`src/rtl/luna_top.sv`:
```
// ----------------------------------------------------------------------------
// luna_top
// Board top level: divides the raw board clock into a pixel-enable tick,
// generates 640x480@60 VGA timing with a 12-bit RGB test pattern, and shows a
// 16-bit frame counter on the LEDs as a liveness indicator.
//
// Ports
//   raw_clk  in   1   board clock (100 MHz), the only clock in the design
//   rst      in   1   asynchronous, active-high reset
//   leds     out  16  frame counter
//   hsync    out  1   horizontal sync, active-low
//   vsync    out  1   vertical sync, active-low
//   red      out  4   red intensity
//   green    out  4   green intensity
//   blue     out  4   blue intensity
//
// All outputs come straight from flops. Sync and colour registers update only
// on the pixel tick and are computed from the pre-increment counters, so they
// trail the counters by exactly one pixel tick.
// ----------------------------------------------------------------------------
module luna_top #(
    parameter int CLK_DIV   = 4,
    parameter int H_VISIBLE = 640,
    parameter int H_FRONT   = 16,
    parameter int H_SYNC    = 96,
    parameter int H_BACK    = 48,
    parameter int V_VISIBLE = 480,
    parameter int V_FRONT   = 10,
    parameter int V_SYNC    = 2,
    parameter int V_BACK    = 33
) (
    input  logic        raw_clk,
    input  logic        rst,
    output logic [15:0] leds,
    output logic        hsync,
    output logic        vsync,
    output logic [3:0]  red,
    output logic [3:0]  green,
    output logic [3:0]  blue
);

    localparam int H_TOTAL = H_VISIBLE + H_FRONT + H_SYNC + H_BACK;
    localparam int V_TOTAL = V_VISIBLE + V_FRONT + V_SYNC + V_BACK;

    // Counters are at least 8 bits wide so the [7:4] pattern slice always
    // exists; +1 leaves room for window ends equal to the total.
    localparam int H_W = ($clog2(H_TOTAL + 1) > 8) ? $clog2(H_TOTAL + 1) : 8;
    localparam int V_W = ($clog2(V_TOTAL + 1) > 8) ? $clog2(V_TOTAL + 1) : 8;
    localparam int DIV_W = (CLK_DIV > 1) ? $clog2(CLK_DIV) : 1;

    localparam logic [DIV_W-1:0] DIV_LAST = DIV_W'(CLK_DIV - 1);
    localparam logic [H_W-1:0]   H_LAST   = H_W'(H_TOTAL - 1);
    localparam logic [V_W-1:0]   V_LAST   = V_W'(V_TOTAL - 1);
    localparam logic [H_W-1:0]   H_VIS    = H_W'(H_VISIBLE);
    localparam logic [V_W-1:0]   V_VIS    = V_W'(V_VISIBLE);
    localparam logic [H_W-1:0]   HS_START = H_W'(H_VISIBLE + H_FRONT);
    localparam logic [H_W-1:0]   HS_END   = H_W'(H_VISIBLE + H_FRONT + H_SYNC);
    localparam logic [V_W-1:0]   VS_START = V_W'(V_VISIBLE + V_FRONT);
    localparam logic [V_W-1:0]   VS_END   = V_W'(V_VISIBLE + V_FRONT + V_SYNC);

    logic [DIV_W-1:0] div_q, div_d;
    logic [H_W-1:0]   h_q, h_d;
    logic [V_W-1:0]   v_q, v_d;
    logic [15:0]      frame_q, frame_d;
    logic             hsync_q, hsync_d;
    logic             vsync_q, vsync_d;
    logic [3:0]       red_q, red_d;
    logic [3:0]       green_q, green_d;
    logic [3:0]       blue_q, blue_d;

    logic tick;
    logic h_last;
    logic v_last;
    logic visible;

    // With CLK_DIV=1 the divider stays at 0 and tick is permanently high.
    assign tick    = (div_q == DIV_LAST);
    assign h_last  = (h_q == H_LAST);
    assign v_last  = (v_q == V_LAST);
    assign visible = (h_q < H_VIS) && (v_q < V_VIS);

    always_comb begin
        div_d   = tick ? '0 : div_q + 1'b1;
        h_d     = h_q;
        v_d     = v_q;
        frame_d = frame_q;
        hsync_d = hsync_q;
        vsync_d = vsync_q;
        red_d   = red_q;
        green_d = green_q;
        blue_d  = blue_q;

        if (tick) begin
            h_d = h_last ? '0 : h_q + 1'b1;
            if (h_last) begin
                v_d = v_last ? '0 : v_q + 1'b1;
            end
            if (h_last && v_last) begin
                frame_d = frame_q + 16'd1;
            end

            // Decoded from the counters as they stand before this tick's
            // increment, giving the fixed one-tick output latency.
            hsync_d = !((h_q >= HS_START) && (h_q < HS_END));
            vsync_d = !((v_q >= VS_START) && (v_q < VS_END));
            if (visible) begin
                red_d   = h_q[7:4];
                green_d = v_q[7:4];
                blue_d  = frame_q[3:0];
            end else begin
                red_d   = 4'd0;
                green_d = 4'd0;
                blue_d  = 4'd0;
            end
        end
    end

    always_ff @(posedge raw_clk or posedge rst) begin
        if (rst) begin
            div_q   <= '0;
            h_q     <= '0;
            v_q     <= '0;
            frame_q <= 16'd0;
            hsync_q <= 1'b1;
            vsync_q <= 1'b1;
            red_q   <= 4'd0;
            green_q <= 4'd0;
            blue_q  <= 4'd0;
        end else begin
            div_q   <= div_d;
            h_q     <= h_d;
            v_q     <= v_d;
            frame_q <= frame_d;
            hsync_q <= hsync_d;
            vsync_q <= vsync_d;
            red_q   <= red_d;
            green_q <= green_d;
            blue_q  <= blue_d;
        end
    end

    assign leds  = frame_q;
    assign hsync = hsync_q;
    assign vsync = vsync_q;
    assign red   = red_q;
    assign green = green_q;
    assign blue  = blue_q;

endmodule

```
`config.mk`:
```
export PLATFORM = ihp-sg13g2
export DESIGN_NAME = luna_top
export DESIGN_NICKNAME = d
export VERILOG_FILES = /design/src/rtl/luna_top.sv
export SDC_FILE = /design/constraint.sdc
export NUM_CORES = 1
export LEC_CHECK = 0
export ABC_AREA = 1
export BUFFER_PORTS_ARGS = -buffer_cell sg13g2_buf_1
export CAP_MARGIN = 15
export CORE_MARGIN = 20
export CORE_UTILIZATION = 50
export DETAILED_ROUTE_END_ITERATION = 10
export GPL_TIMING_DRIVEN = 0
export PLACE_DENSITY = 0.73
export SETUP_SLACK_MARGIN = 0.05
export SYNTH_ARGS = -nofsm -noshare
export SYNTH_HDL_FRONTEND = slang
export SYNTH_SLANG_ARGS = --single-unit
export TNS_END_PERCENT = 1
```
`constraint.sdc`:
```
create_clock -name raw_clk -period 1.65 [get_ports raw_clk]
set_input_delay 0.33 -clock raw_clk [delete_from_list [all_inputs] [get_ports raw_clk]]
set_output_delay 0.33 -clock raw_clk [all_outputs]
set_load 0.02 [all_outputs]
```
==> metrics.cfg, run 1 <==
[timing]
max_slew.worst_pin.slew_ns = 0.317
finalCriticalPeriod_ns = 1.36
rsz0062_at_grt = false
drv_fanout = 0
finalHoldViolCount = 0
finClkSkew_ns = 0.00820
worst_slack_ns = 0.290
setup_viol = 0
slew_headroom = 0.874
drv_slew = 0
tns_ns = 0
fmax_ghz = 0.735
holdWs_ns = 0.281
timing.final.crit_share = 0.825

[placement]
post-dp-hpwl_mm = 5.18
dp_slack_ns = 0.299
port_buffers = 31
dp.cells = 296
place.gp.congestion = 0.475

[clock_tree]
cts_num_sinks = 52
cts_resized = 0
clock_latency_ns = 0.23
holdBufCountCts = 0
cts_buffers = 9
postCtsSetupRepairBufs = 0
cts_tree = built
clockBufferDepth = 2
path_clk_slew_ns = 0.05
cts_root_buf = buf_4
htree_levels = 3

[power_and_ir_drop]
power_density_nw_per_um2 = 462
ir_drop_uv = 3110
p_int_w = 0.00190
p_switching_w = 0.000286
seqPwrFrac = 0.772
power_frac_comb = 0.009
p_clk_frac = 0.218
leakagePower_nw = 216
netSwitchingFraction = 0.131

[cells_and_area]
fin_cells = 309
register_area_um2 = 2550
n_fill_cell = 449
multi_input_area_um2 = 1410
layout-drive-gt1-share = 0.0583
diodes = 0
final_util = 0.593
finalNetCount = 309
synthToLayoutAreaGrowth_pct = 11.3

[critical_path]
worstPathArrival_ns = 1.47
cp-end-kind = flip-flop
path_class = flip-flop to flip-flop
cp_max_fo = 8
rrSetupSlack_ns = 0.29
cp.required_ns = 1.76
cp-start-kind = flip-flop

[floorplanning]
start_util = 0.533
ioPinCount = 32
die_area_um2 = 17500
rows = 23
num_tap_cells = 0
die_width_um = 132
die_y_um = 132
core_area_um2 = 7970

[synth]
syn_inst = 251
synth_seq_cells = 52
ys.flop_type = dfrbpq_1
synth.avg_cell_area_um2 = 16.9
yosysWarnings = 1
netlist_area_um2 = 4250
yosysSeqAreaShare = 0.599
syn_nets = 253
synth_cell_types = 23

[status]
outcome = finished clean

[global_route]
grt_pass1_vias = 1817
grt_use_total = 0.0555
grt_overflow = 0
grt_max_degree = 9
antenna_found_initial = 0
grt_pass1_wl_mm = 11.0

[worst_hold_path]
hold_path.class = flip-flop to flip-flop

[drt]
drt-initial-drc-count = 97
vias = 1792
viasPerCell = 5.80
detail-route-antenna-nets = 0
dr.pass1.iters = 5
routed_wl_mm = 6.72
post_drt_wl_per_cell_um = 21.7
drc = 0

[job]
drv_cap = 0

## worst max-delay path: stages, from the launching register on
cell and delay, ns:
dfrbpq_1 0.23, nand2_1 0.08, nor2_2 0.09, nand2_2 0.09, nor2_2 0.11, buf_2 0.11
buf_1 0.17, inv_1 0.15, nor3_1 0.10, a21o_1 0.10
## placed cells by master (no fill, tap or decap), drive strengths merged
master,instances
dfrbpq,52
and2,1
nand2,21
nor2,18
nor3,11
nand3,25
buf,59
and3,2
o21ai,17
nand2b,3
xnor2,10
inv,50
a21oi,17
nor2b,8
nor4,4
xor2,6
a21o,1
nand4,4
## logic make-up (layout without fill, tap and decap cells)
family / count (synthesis) / in the layout / synth area share
AND/OR/NAND/NOR: 97 / 97 / 0.202
flip-flops: 52 / 52 / 0.599
buffers and inverters: 51 / 109 / 0.0683
AO/OA/AOI/OAI: 35 / 35 / 0.0755
XOR/XNOR: 16 / 16 / 0.0546
## path summary, 6_finish.rpt
path,depth (start not counted),start,end
worst min register to register,1,div_q[1],div_q[1]
min in group asynchronous,3,rst,leds[7]
worst min-delay path,1,div_q[1],div_q[1]
worst max-delay path,9,h_q[0],v_q[0]
max in group asynchronous,4,rst,leds[10]
worst max register to register,9,h_q[0],v_q[0]
## layer usage
| layer | vias to the layer above | GRT usage | wire length (µm) |
|---|---|---|---|
| Metal5 | - | 0 | 0 |
| Metal4 | 0 | 0 | 202 |
| Metal3 | 37 | 0.0852 | 2870 |
| Metal2 | 788 | 0.144 | 3640 |
| Metal1 | 967 | - | - |
## metrics by stage
| stage | power, W | cell area (µm²) |
|---|---|---|
| global route | 0.00224 | 4730 |
| global placement | 0.00173 | 4480 |
| finish | 0.00218 | 4730 |
| floorplan | 0.00172 | 4250 |
| detailed placement | 0.00173 | 4580 |
| CTS | 0.00220 | 4730 |
## final cells by class
| cell class | instances | area share |
|---|---|---|
| Clock buffer | 9 | 0.0276 |
| Inverter | 46 | 0.0533 |
| Timing Repair Buffer | 45 | 0.0690 |
| Clock inverter | 4 | 0.00460 |
| Sequential cell | 52 | 0.539 |
| Buffer | 5 | 0.00806 |
| Multi-Input combinational cell | 148 | 0.299 |
## flip-flops by register name, summed over array words and instances, names as in the netlist
register / cells
blue: 4
leds: 16
div_q: 2
v_q: 10
vsync: 1
green: 4
red: 4
h_q: 10
hsync: 1
## synth_stat cells, drive strengths merged (2+ instances only)
cell type   n  area (µm²)
dfrbpq     52        2550
inv        46         252
nand3      25         227
nand2      21         163
nor2       18         142
a21oi      17         154
o21ai      17         154
nor3       11         107
xnor2      10         145
nor2b       8        72.6
xor2        6        87.1
buf         5        38.1
nand4       4        43.5
nor4        4        43.5
nand2b      3        27.2
and3        2        25.4
## power by group through the flow
stage | Combinational [W] | Sequential, W | Clock [W]
6_report | 0.0000207 | 0.00169 | 0.000477
4_1_cts | 0.0000220 | 0.00169 | 0.000489
3_5_place_dp | 0.0000221 | 0.00171 | 0
3_3_place_gp | 0.0000160 | 0.00171 | 0
2_1_floorplan | 0.0000117 | 0.00171 | 0
5_1_grt | 0.0000235 | 0.00168 | 0.000534
No activity file was read; power rests on OpenSTA's default activity.
==> inputs of run 2 (changes only) <==
Clock period 1.65 ns to 1.4 ns, I/O delays scaled along.
==> run 2 against run 1 <==
First-iteration DRC count shrank 35%. Cell count grew 2.3%. Sequential share of layout area shrank 1.1 points. Critical path type unchanged. Critical endpoint is now leds[3]. Highest routed layer unchanged.
==> metrics.cfg, run 2 (synthesis gave the netlist of run 1 again) <==
[floorplanning]
start_util = 0.533  ; unchanged
die_y_um = 132  ; unchanged
core_area_um2 = 7970  ; unchanged
die_width_um = 132  ; unchanged
rows = 23  ; unchanged
num_tap_cells = 0  ; unchanged
ioPinCount = 32  ; unchanged
die_area_um2 = 17500  ; unchanged

[power_and_ir_drop]
seqPwrFrac = 0.775  ; was 0.772
total_power_w = 0.00257  ; was 0.00218 W
power_frac_comb = 0.009  ; about the same
netSwitchingFraction = 0.128  ; was 0.131
p_clk_frac = 0.216  ; was 0.218
power_density_nw_per_um2 = 531  ; was 462 nW/µm²
leakagePower_nw = 217  ; was 216 nW
p_int_w = 0.00224  ; was 0.00190 W
ir_drop_uv = 5680  ; was 3110 µV
p_switching_w = 0.000328  ; was 0.000286 W

[placement]
dp.cells = 295  ; was 296
post-dp-hpwl_mm = 5.16  ; was 5.18 mm
place.gp.congestion = 0.471  ; was 0.475
dp_slack_ns = 0.0543  ; was 0.299 ns
port_buffers = 31  ; unchanged

[drt]
routed_wl_mm = 6.57  ; was 6.72 mm
dr.pass1.iters = 4  ; was 5
drt-initial-drc-count = 63  ; was 97
viasPerCell = 5.58  ; was 5.80
drc = 0  ; unchanged
detail-route-antenna-nets = 0  ; unchanged
vias = 1764  ; was 1792
post_drt_wl_per_cell_um = 20.8  ; was 21.7 µm

[clock_tree]
cts_root_buf = buf_4  ; unchanged
cts_buffers = 9  ; unchanged
cts_num_sinks = 52  ; unchanged
clock_latency_ns = 0.23  ; about the same
htree_levels = 3  ; unchanged
clockBufferDepth = 2  ; unchanged
cts_tree = built  ; unchanged
path_clk_slew_ns = 0.05  ; about the same

[timing]
rsz0062_at_grt = true  ; was false
tns_ns = 0  ; unchanged
timing.final.crit_share = 0.888  ; was 0.825
finalCriticalPeriod_ns = 1.24  ; was 1.36 ns
fmax_ghz = 0.804  ; was 0.735 GHz
drv_slew = 0  ; unchanged
max_slew.worst_pin.slew_ns = 0.230  ; was 0.317 ns
drv_fanout = 0  ; unchanged
worst_slack_ns = 0.156  ; was 0.290 ns
finalHoldViolCount = 0  ; unchanged
setup_viol = 0  ; unchanged
slew_headroom = 0.908  ; was 0.874
finClkSkew_ns = 0.00522  ; was 0.00820 ns

[global_route]
grt_overflow = 0  ; unchanged
grt_use_total = 0.0543  ; was 0.0555
grt_pass1_vias = 1796  ; was 1817
grt_max_degree = 9  ; unchanged
antenna_found_initial = 0  ; unchanged
grt_pass1_wl_mm = 10.6  ; was 11.0 mm

[status]
outcome = finished clean  ; unchanged

[critical_path]
path_class = flip-flop to flip-flop  ; unchanged
crit_chain = nand2_1 -> nor2_1 -> nor2b_2 -> nand2_2 -> buf_1 -> nor4_1 -> xnor2_1  ; was nand2_1 -> nor2_2 -> nand2_2 -> nor2_2 -> buf_2 -> buf_1 -> inv_1 -> nor3_1 -> a21o_1
cp.required_ns = 1.50  ; was 1.76 ns
cp-end-kind = flip-flop  ; unchanged
cp_max_fo = 7  ; was 8
crit_slowest_cell = dfrbpq_1  ; unchanged
cp-start-kind = flip-flop  ; unchanged
critical_path_buf_inv_count = 1  ; was 3
slowest_delay_ns = 0.25  ; was 0.23 ns
cp_top_family = simple AND/OR/NAND/NOR gates  ; unchanged
worstPathArrival_ns = 1.35  ; was 1.47 ns

[cells_and_area]
diodes = 0  ; unchanged
final_common_cell = buf_1  ; was dfrbpq_1
finalNetCount = 316  ; was 309
final_cell_mix = buf_1, dfrbpq_1, inv_1, nand3_1, nand2_1  ; was dfrbpq_1, inv_1, buf_1, nand3_1, nand2_1
fin_cells = 316  ; was 309
synthToLayoutAreaGrowth_pct = 13.7  ; was 11.3%
largest_register_ffs = 16  ; unchanged
layout-drive-gt1-share = 0.0949  ; was 0.0583

[job]
drv_cap = 0  ; unchanged

[worst_hold_path]
hold_path.class = flip-flop to flip-flop  ; unchanged

==> run 2: cell type report <==
cell class,instances,area [µm²]
multi-input cells,148,1450
repair buffers,52,383
fillers,414,3140
inverters,46,256
clock buffers,9,131
clock inverters,4,21.8
flip-flops and latches,52,2550
plain buffers,5,38.1
==> run 2: final timing paths <==
path                           from  endpoint  slack, ns  cells past startpoint
max                          v_q[9]   leds[3]       0.16                      7
min                        div_q[0]  div_q[0]       0.28                      1
max reg2reg                  v_q[9]   leds[3]       0.16                      7
min reg2reg                div_q[0]  div_q[0]       0.28                      1
max in group asynchronous       rst    v_q[0]       0.68                      4
min in group asynchronous       rst     vsync       0.42                      3
==> run 2: power groups by stage <==
stage / logic (W) / registers (W) / clock network [W]
2_1_floorplan: 0.0000139 / 0.00202 / 0
3_3_place_gp: 0.0000193 / 0.00202 / 0
5_1_grt: 0.0000267 / 0.00199 / 0.000618
3_5_place_dp: 0.0000248 / 0.00202 / 0
4_1_cts: 0.0000248 / 0.00199 / 0.000569
6_report: 0.0000238 / 0.00199 / 0.000553
==> run 2: worst register-to-register path: stages, from the launching register on <==
cell and delay [ns]:
dfrbpq_1 0.25, nand2_1 0.08, nor2_1 0.10, nor2b_2 0.15
nand2_2 0.12, buf_1 0.09, nor4_1 0.19, xnor2_1 0.14
==> run 2: through the flow <==
stage / util / hold slack [ns] / area, µm²
after floorplan: - / 0.258 / 4250
after global placement: 0.562 / 0.267 / 4480
after detailed placement: 0.574 / 0.273 / 4570
after CTS: 0.593 / 0.287 / 4730
after global routing: 0.606 / 0.308 / 4830
final: 0.606 / 0.284 / 4830
==> run 2: layer usage <==
metal,vias up,wire [µm],global-route usage
Metal5,-,0,0
Metal4,0,112,0
Metal3,22,2800,0.0829
Metal2,763,3660,0.142
Metal1,979,-,-
==> run 2: timing repair <==
item | CTS | global route
hold buffers | 0 | 0
gates resized for setup | 1 | 10
endpoints found under the setup margin | 2 | 24
pin swaps | 0 | 5
setup buffers | 0 | 8
==> inputs of run 3 (changes only) <==
Settings changed: CELL_PAD_IN_SITES_DETAIL_PLACEMENT set to 0, CELL_PAD_IN_SITES_GLOBAL_PLACEMENT set to 1, CORE_UTILIZATION 50 to 46, PLACE_DENSITY 0.73 to unset, PLACE_DENSITY_LB_ADDON set to 0.1.
==> run 3 against run 2 <==
Cell count increased by 1.9%. Clock power grew 2%. Sequential cell count unchanged. Global-route usage is 0.13 points higher. Critical path depth rose by 1. Largest power group unchanged.
==> metrics.cfg, run 3 (synthesis gave the netlist of run 1 again) <==
[worst_hold_path]
min_to = h_q[3]  ; was div_q[0]
min_from = h_q[3]  ; was div_q[0]
worstHoldPathCells = 1  ; unchanged
hold_path.class = flip-flop to flip-flop  ; unchanged

[status]
outcome = finished clean  ; unchanged

[clock_tree]
clockBufferDepth = 2  ; unchanged
cts_tree = built  ; unchanged
holdBufCountCts = 0  ; unchanged
path_clk_slew_ns = 0.05  ; about the same
cts_root_buf = buf_4  ; unchanged
cts_buffers = 9  ; unchanged
htree_levels = 3  ; unchanged
cts_num_sinks = 52  ; unchanged
clock_latency_ns = 0.23  ; about the same

[timing]
rsz0062_at_grt = true  ; unchanged
finalCriticalPeriod_ns = 1.29  ; was 1.24 ns
worst_slack_ns = 0.110  ; was 0.156 ns
timing.final.crit_share = 0.921  ; was 0.888
setup_viol = 0  ; unchanged
drv_fanout = 0  ; unchanged
fmax_ghz = 0.775  ; was 0.804 GHz
drv_slew = 0  ; unchanged
slew_headroom = 0.891  ; was 0.908
tns_ns = 0  ; unchanged
max_slew.worst_pin.slew_ns = 0.274  ; was 0.230 ns
finalHoldViolCount = 0  ; unchanged
finClkSkew_ns = 0.00411  ; was 0.00522 ns

[power_and_ir_drop]
leakagePower_nw = 253  ; was 217 nW
total_power_w = 0.00258  ; was 0.00257 W
ir_drop_uv = 4000  ; was 5680 µV
power_density_nw_per_um2 = 529  ; was 531 nW/µm²

[drt]
post_drt_wl_per_cell_um = 22.1  ; was 20.8 µm
viasPerCell = 5.55  ; was 5.58
detail-route-antenna-nets = 0  ; unchanged
drt-initial-drc-count = 81  ; was 63
routed_wl_mm = 7.13  ; was 6.57 mm
vias = 1787  ; was 1764
metal4_length_um = 87  ; was 112 µm
metal3_length_mm = 3.35  ; was 2.80 mm
drc = 0  ; unchanged
metal2_length_mm = 3.69  ; was 3.66 mm
dr.pass1.iters = 4  ; unchanged

[floorplanning]
die_y_um = 136  ; was 132 µm
rows = 24  ; was 23
num_tap_cells = 0  ; unchanged
die_width_um = 136  ; was 132 µm
ioPinCount = 32  ; unchanged
core_area_um2 = 8670  ; was 7970 µm²
start_util = 0.491  ; was 0.533
die_area_um2 = 18500  ; was 17500 µm²

[cells_and_area]
n_fill_cell = 492  ; was 414
layout-drive-gt1-share = 0.0901  ; was 0.0949
finalNetCount = 322  ; was 316
largest_register_ffs = 16  ; unchanged
diodes = 0  ; unchanged
final_cell_mix = buf_1, dfrbpq_1, inv_1, nand3_1, nand2_1  ; unchanged
final_common_cell = buf_1  ; unchanged
synthToLayoutAreaGrowth_pct = 14.5  ; was 13.7%
fin_cells = 322  ; was 316

[critical_path]
rrSetupSlack_ns = 0.11  ; was 0.16 ns
reg2reg_depth = 8  ; was 7
r2r_end = leds[3]  ; unchanged
path_class = flip-flop to flip-flop  ; unchanged
worstPathArrival_ns = 1.39  ; was 1.35 ns
cp.required_ns = 1.50  ; about the same
cp-end-kind = flip-flop  ; unchanged
crit_chain = nand2_1 -> nor2_2 -> nand2_2 -> nor2_2 -> nand2_2 -> buf_1 -> nor4_1 -> xnor2_1  ; was nand2_1 -> nor2_1 -> nor2b_2 -> nand2_2 -> buf_1 -> nor4_1 -> xnor2_1
crit_slowest_cell = dfrbpq_1  ; unchanged
r2r-start = h_q[0]  ; was v_q[9]
cp-start-kind = flip-flop  ; unchanged
cp_top_family = simple AND/OR/NAND/NOR gates  ; unchanged
critical_path_buf_inv_count = 1  ; unchanged
cp_max_fo = 6  ; was 7
slowest_delay_ns = 0.23  ; was 0.25 ns

[global_route]
grt_overflow = 0  ; unchanged
antenna_found_initial = 0  ; unchanged
grt_max_degree = 9  ; unchanged
grt_pass1_wl_mm = 11.2  ; was 10.6 mm
grt_use_total = 0.0556  ; was 0.0543
grt_pass1_vias = 1871  ; was 1796

[job]
drv_cap = 0  ; unchanged

[placement]
port_buffers = 31  ; unchanged
place.gp.congestion = 0.477  ; was 0.471
dp.cells = 297  ; was 295
post-dp-hpwl_mm = 5.54  ; was 5.16 mm
dp_slack_ns = 0.0341  ; was 0.0543 ns

## run 3: cell type report
type,instances,area [µm²],area share
flip-flops and latches,52,2550,0.524
multi-input cells,148,1440,0.296
repair buffers,58,434,0.0891
inverters,46,256,0.0526
clock buffers,9,131,0.0268
plain buffers,5,38.1,0.00783
clock inverters,4,21.8,0.00447
## run 3: layer usage
metal,part of all wire,GRT usage
Metal5,0,0
Metal4,0.012,0
Metal3,0.47,0.0956
Metal2,0.52,0.130
## run 3: per-stage QoR
| step | utilization | hold WS, ns | area [µm²] |
|---|---|---|---|
| 2_1_floorplan | - | 0.258 | 4250 |
| 3_5_place_dp | 0.529 | 0.272 | 4590 |
| 4_1_cts | 0.547 | 0.288 | 4740 |
| 6_report | 0.562 | 0.285 | 4870 |
| 5_1_grt | 0.562 | 0.303 | 4870 |
| 3_3_place_gp | 0.517 | 0.268 | 4480 |
## run 3: how the worst max path moves through the flow
stage                        start       end  cells past startpoint
after CTS                 div_q[0]    v_q[4]                      9
final                       h_q[0]   leds[3]                      8
after global routing      div_q[0]  leds[14]                      9
after floorplan            leds[0]  leds[14]                      6
after detailed placement  div_q[0]    v_q[4]                      9
after global placement    div_q[0]  leds[14]                      8
## run 3: timing repair
item / in CTS / in global routing
resized for setup: 0 / 10
pin swaps: 0 / 3
setup buffers: 0 / 12
endpoints found under the setup margin: 9 / 32
gates cloned: 0 / 0
## run 3: worst reg2reg max path, delay by kind of cell (launching register included)
family | cells | stage delay (ns)
xor gates and xnor gates | 1 | 0.14
buffers and inverters | 1 | 0.10
DFF | 1 | 0.23
and+or+nand+nor | 6 | 0.69
## run 3: power breakdown
group	switching (W)	internal, W
Combinational	0.0000209	0.00000484
Clock	0.000316	0.000246
Sequential	0	0.00199
Total	0.000337	0.00224
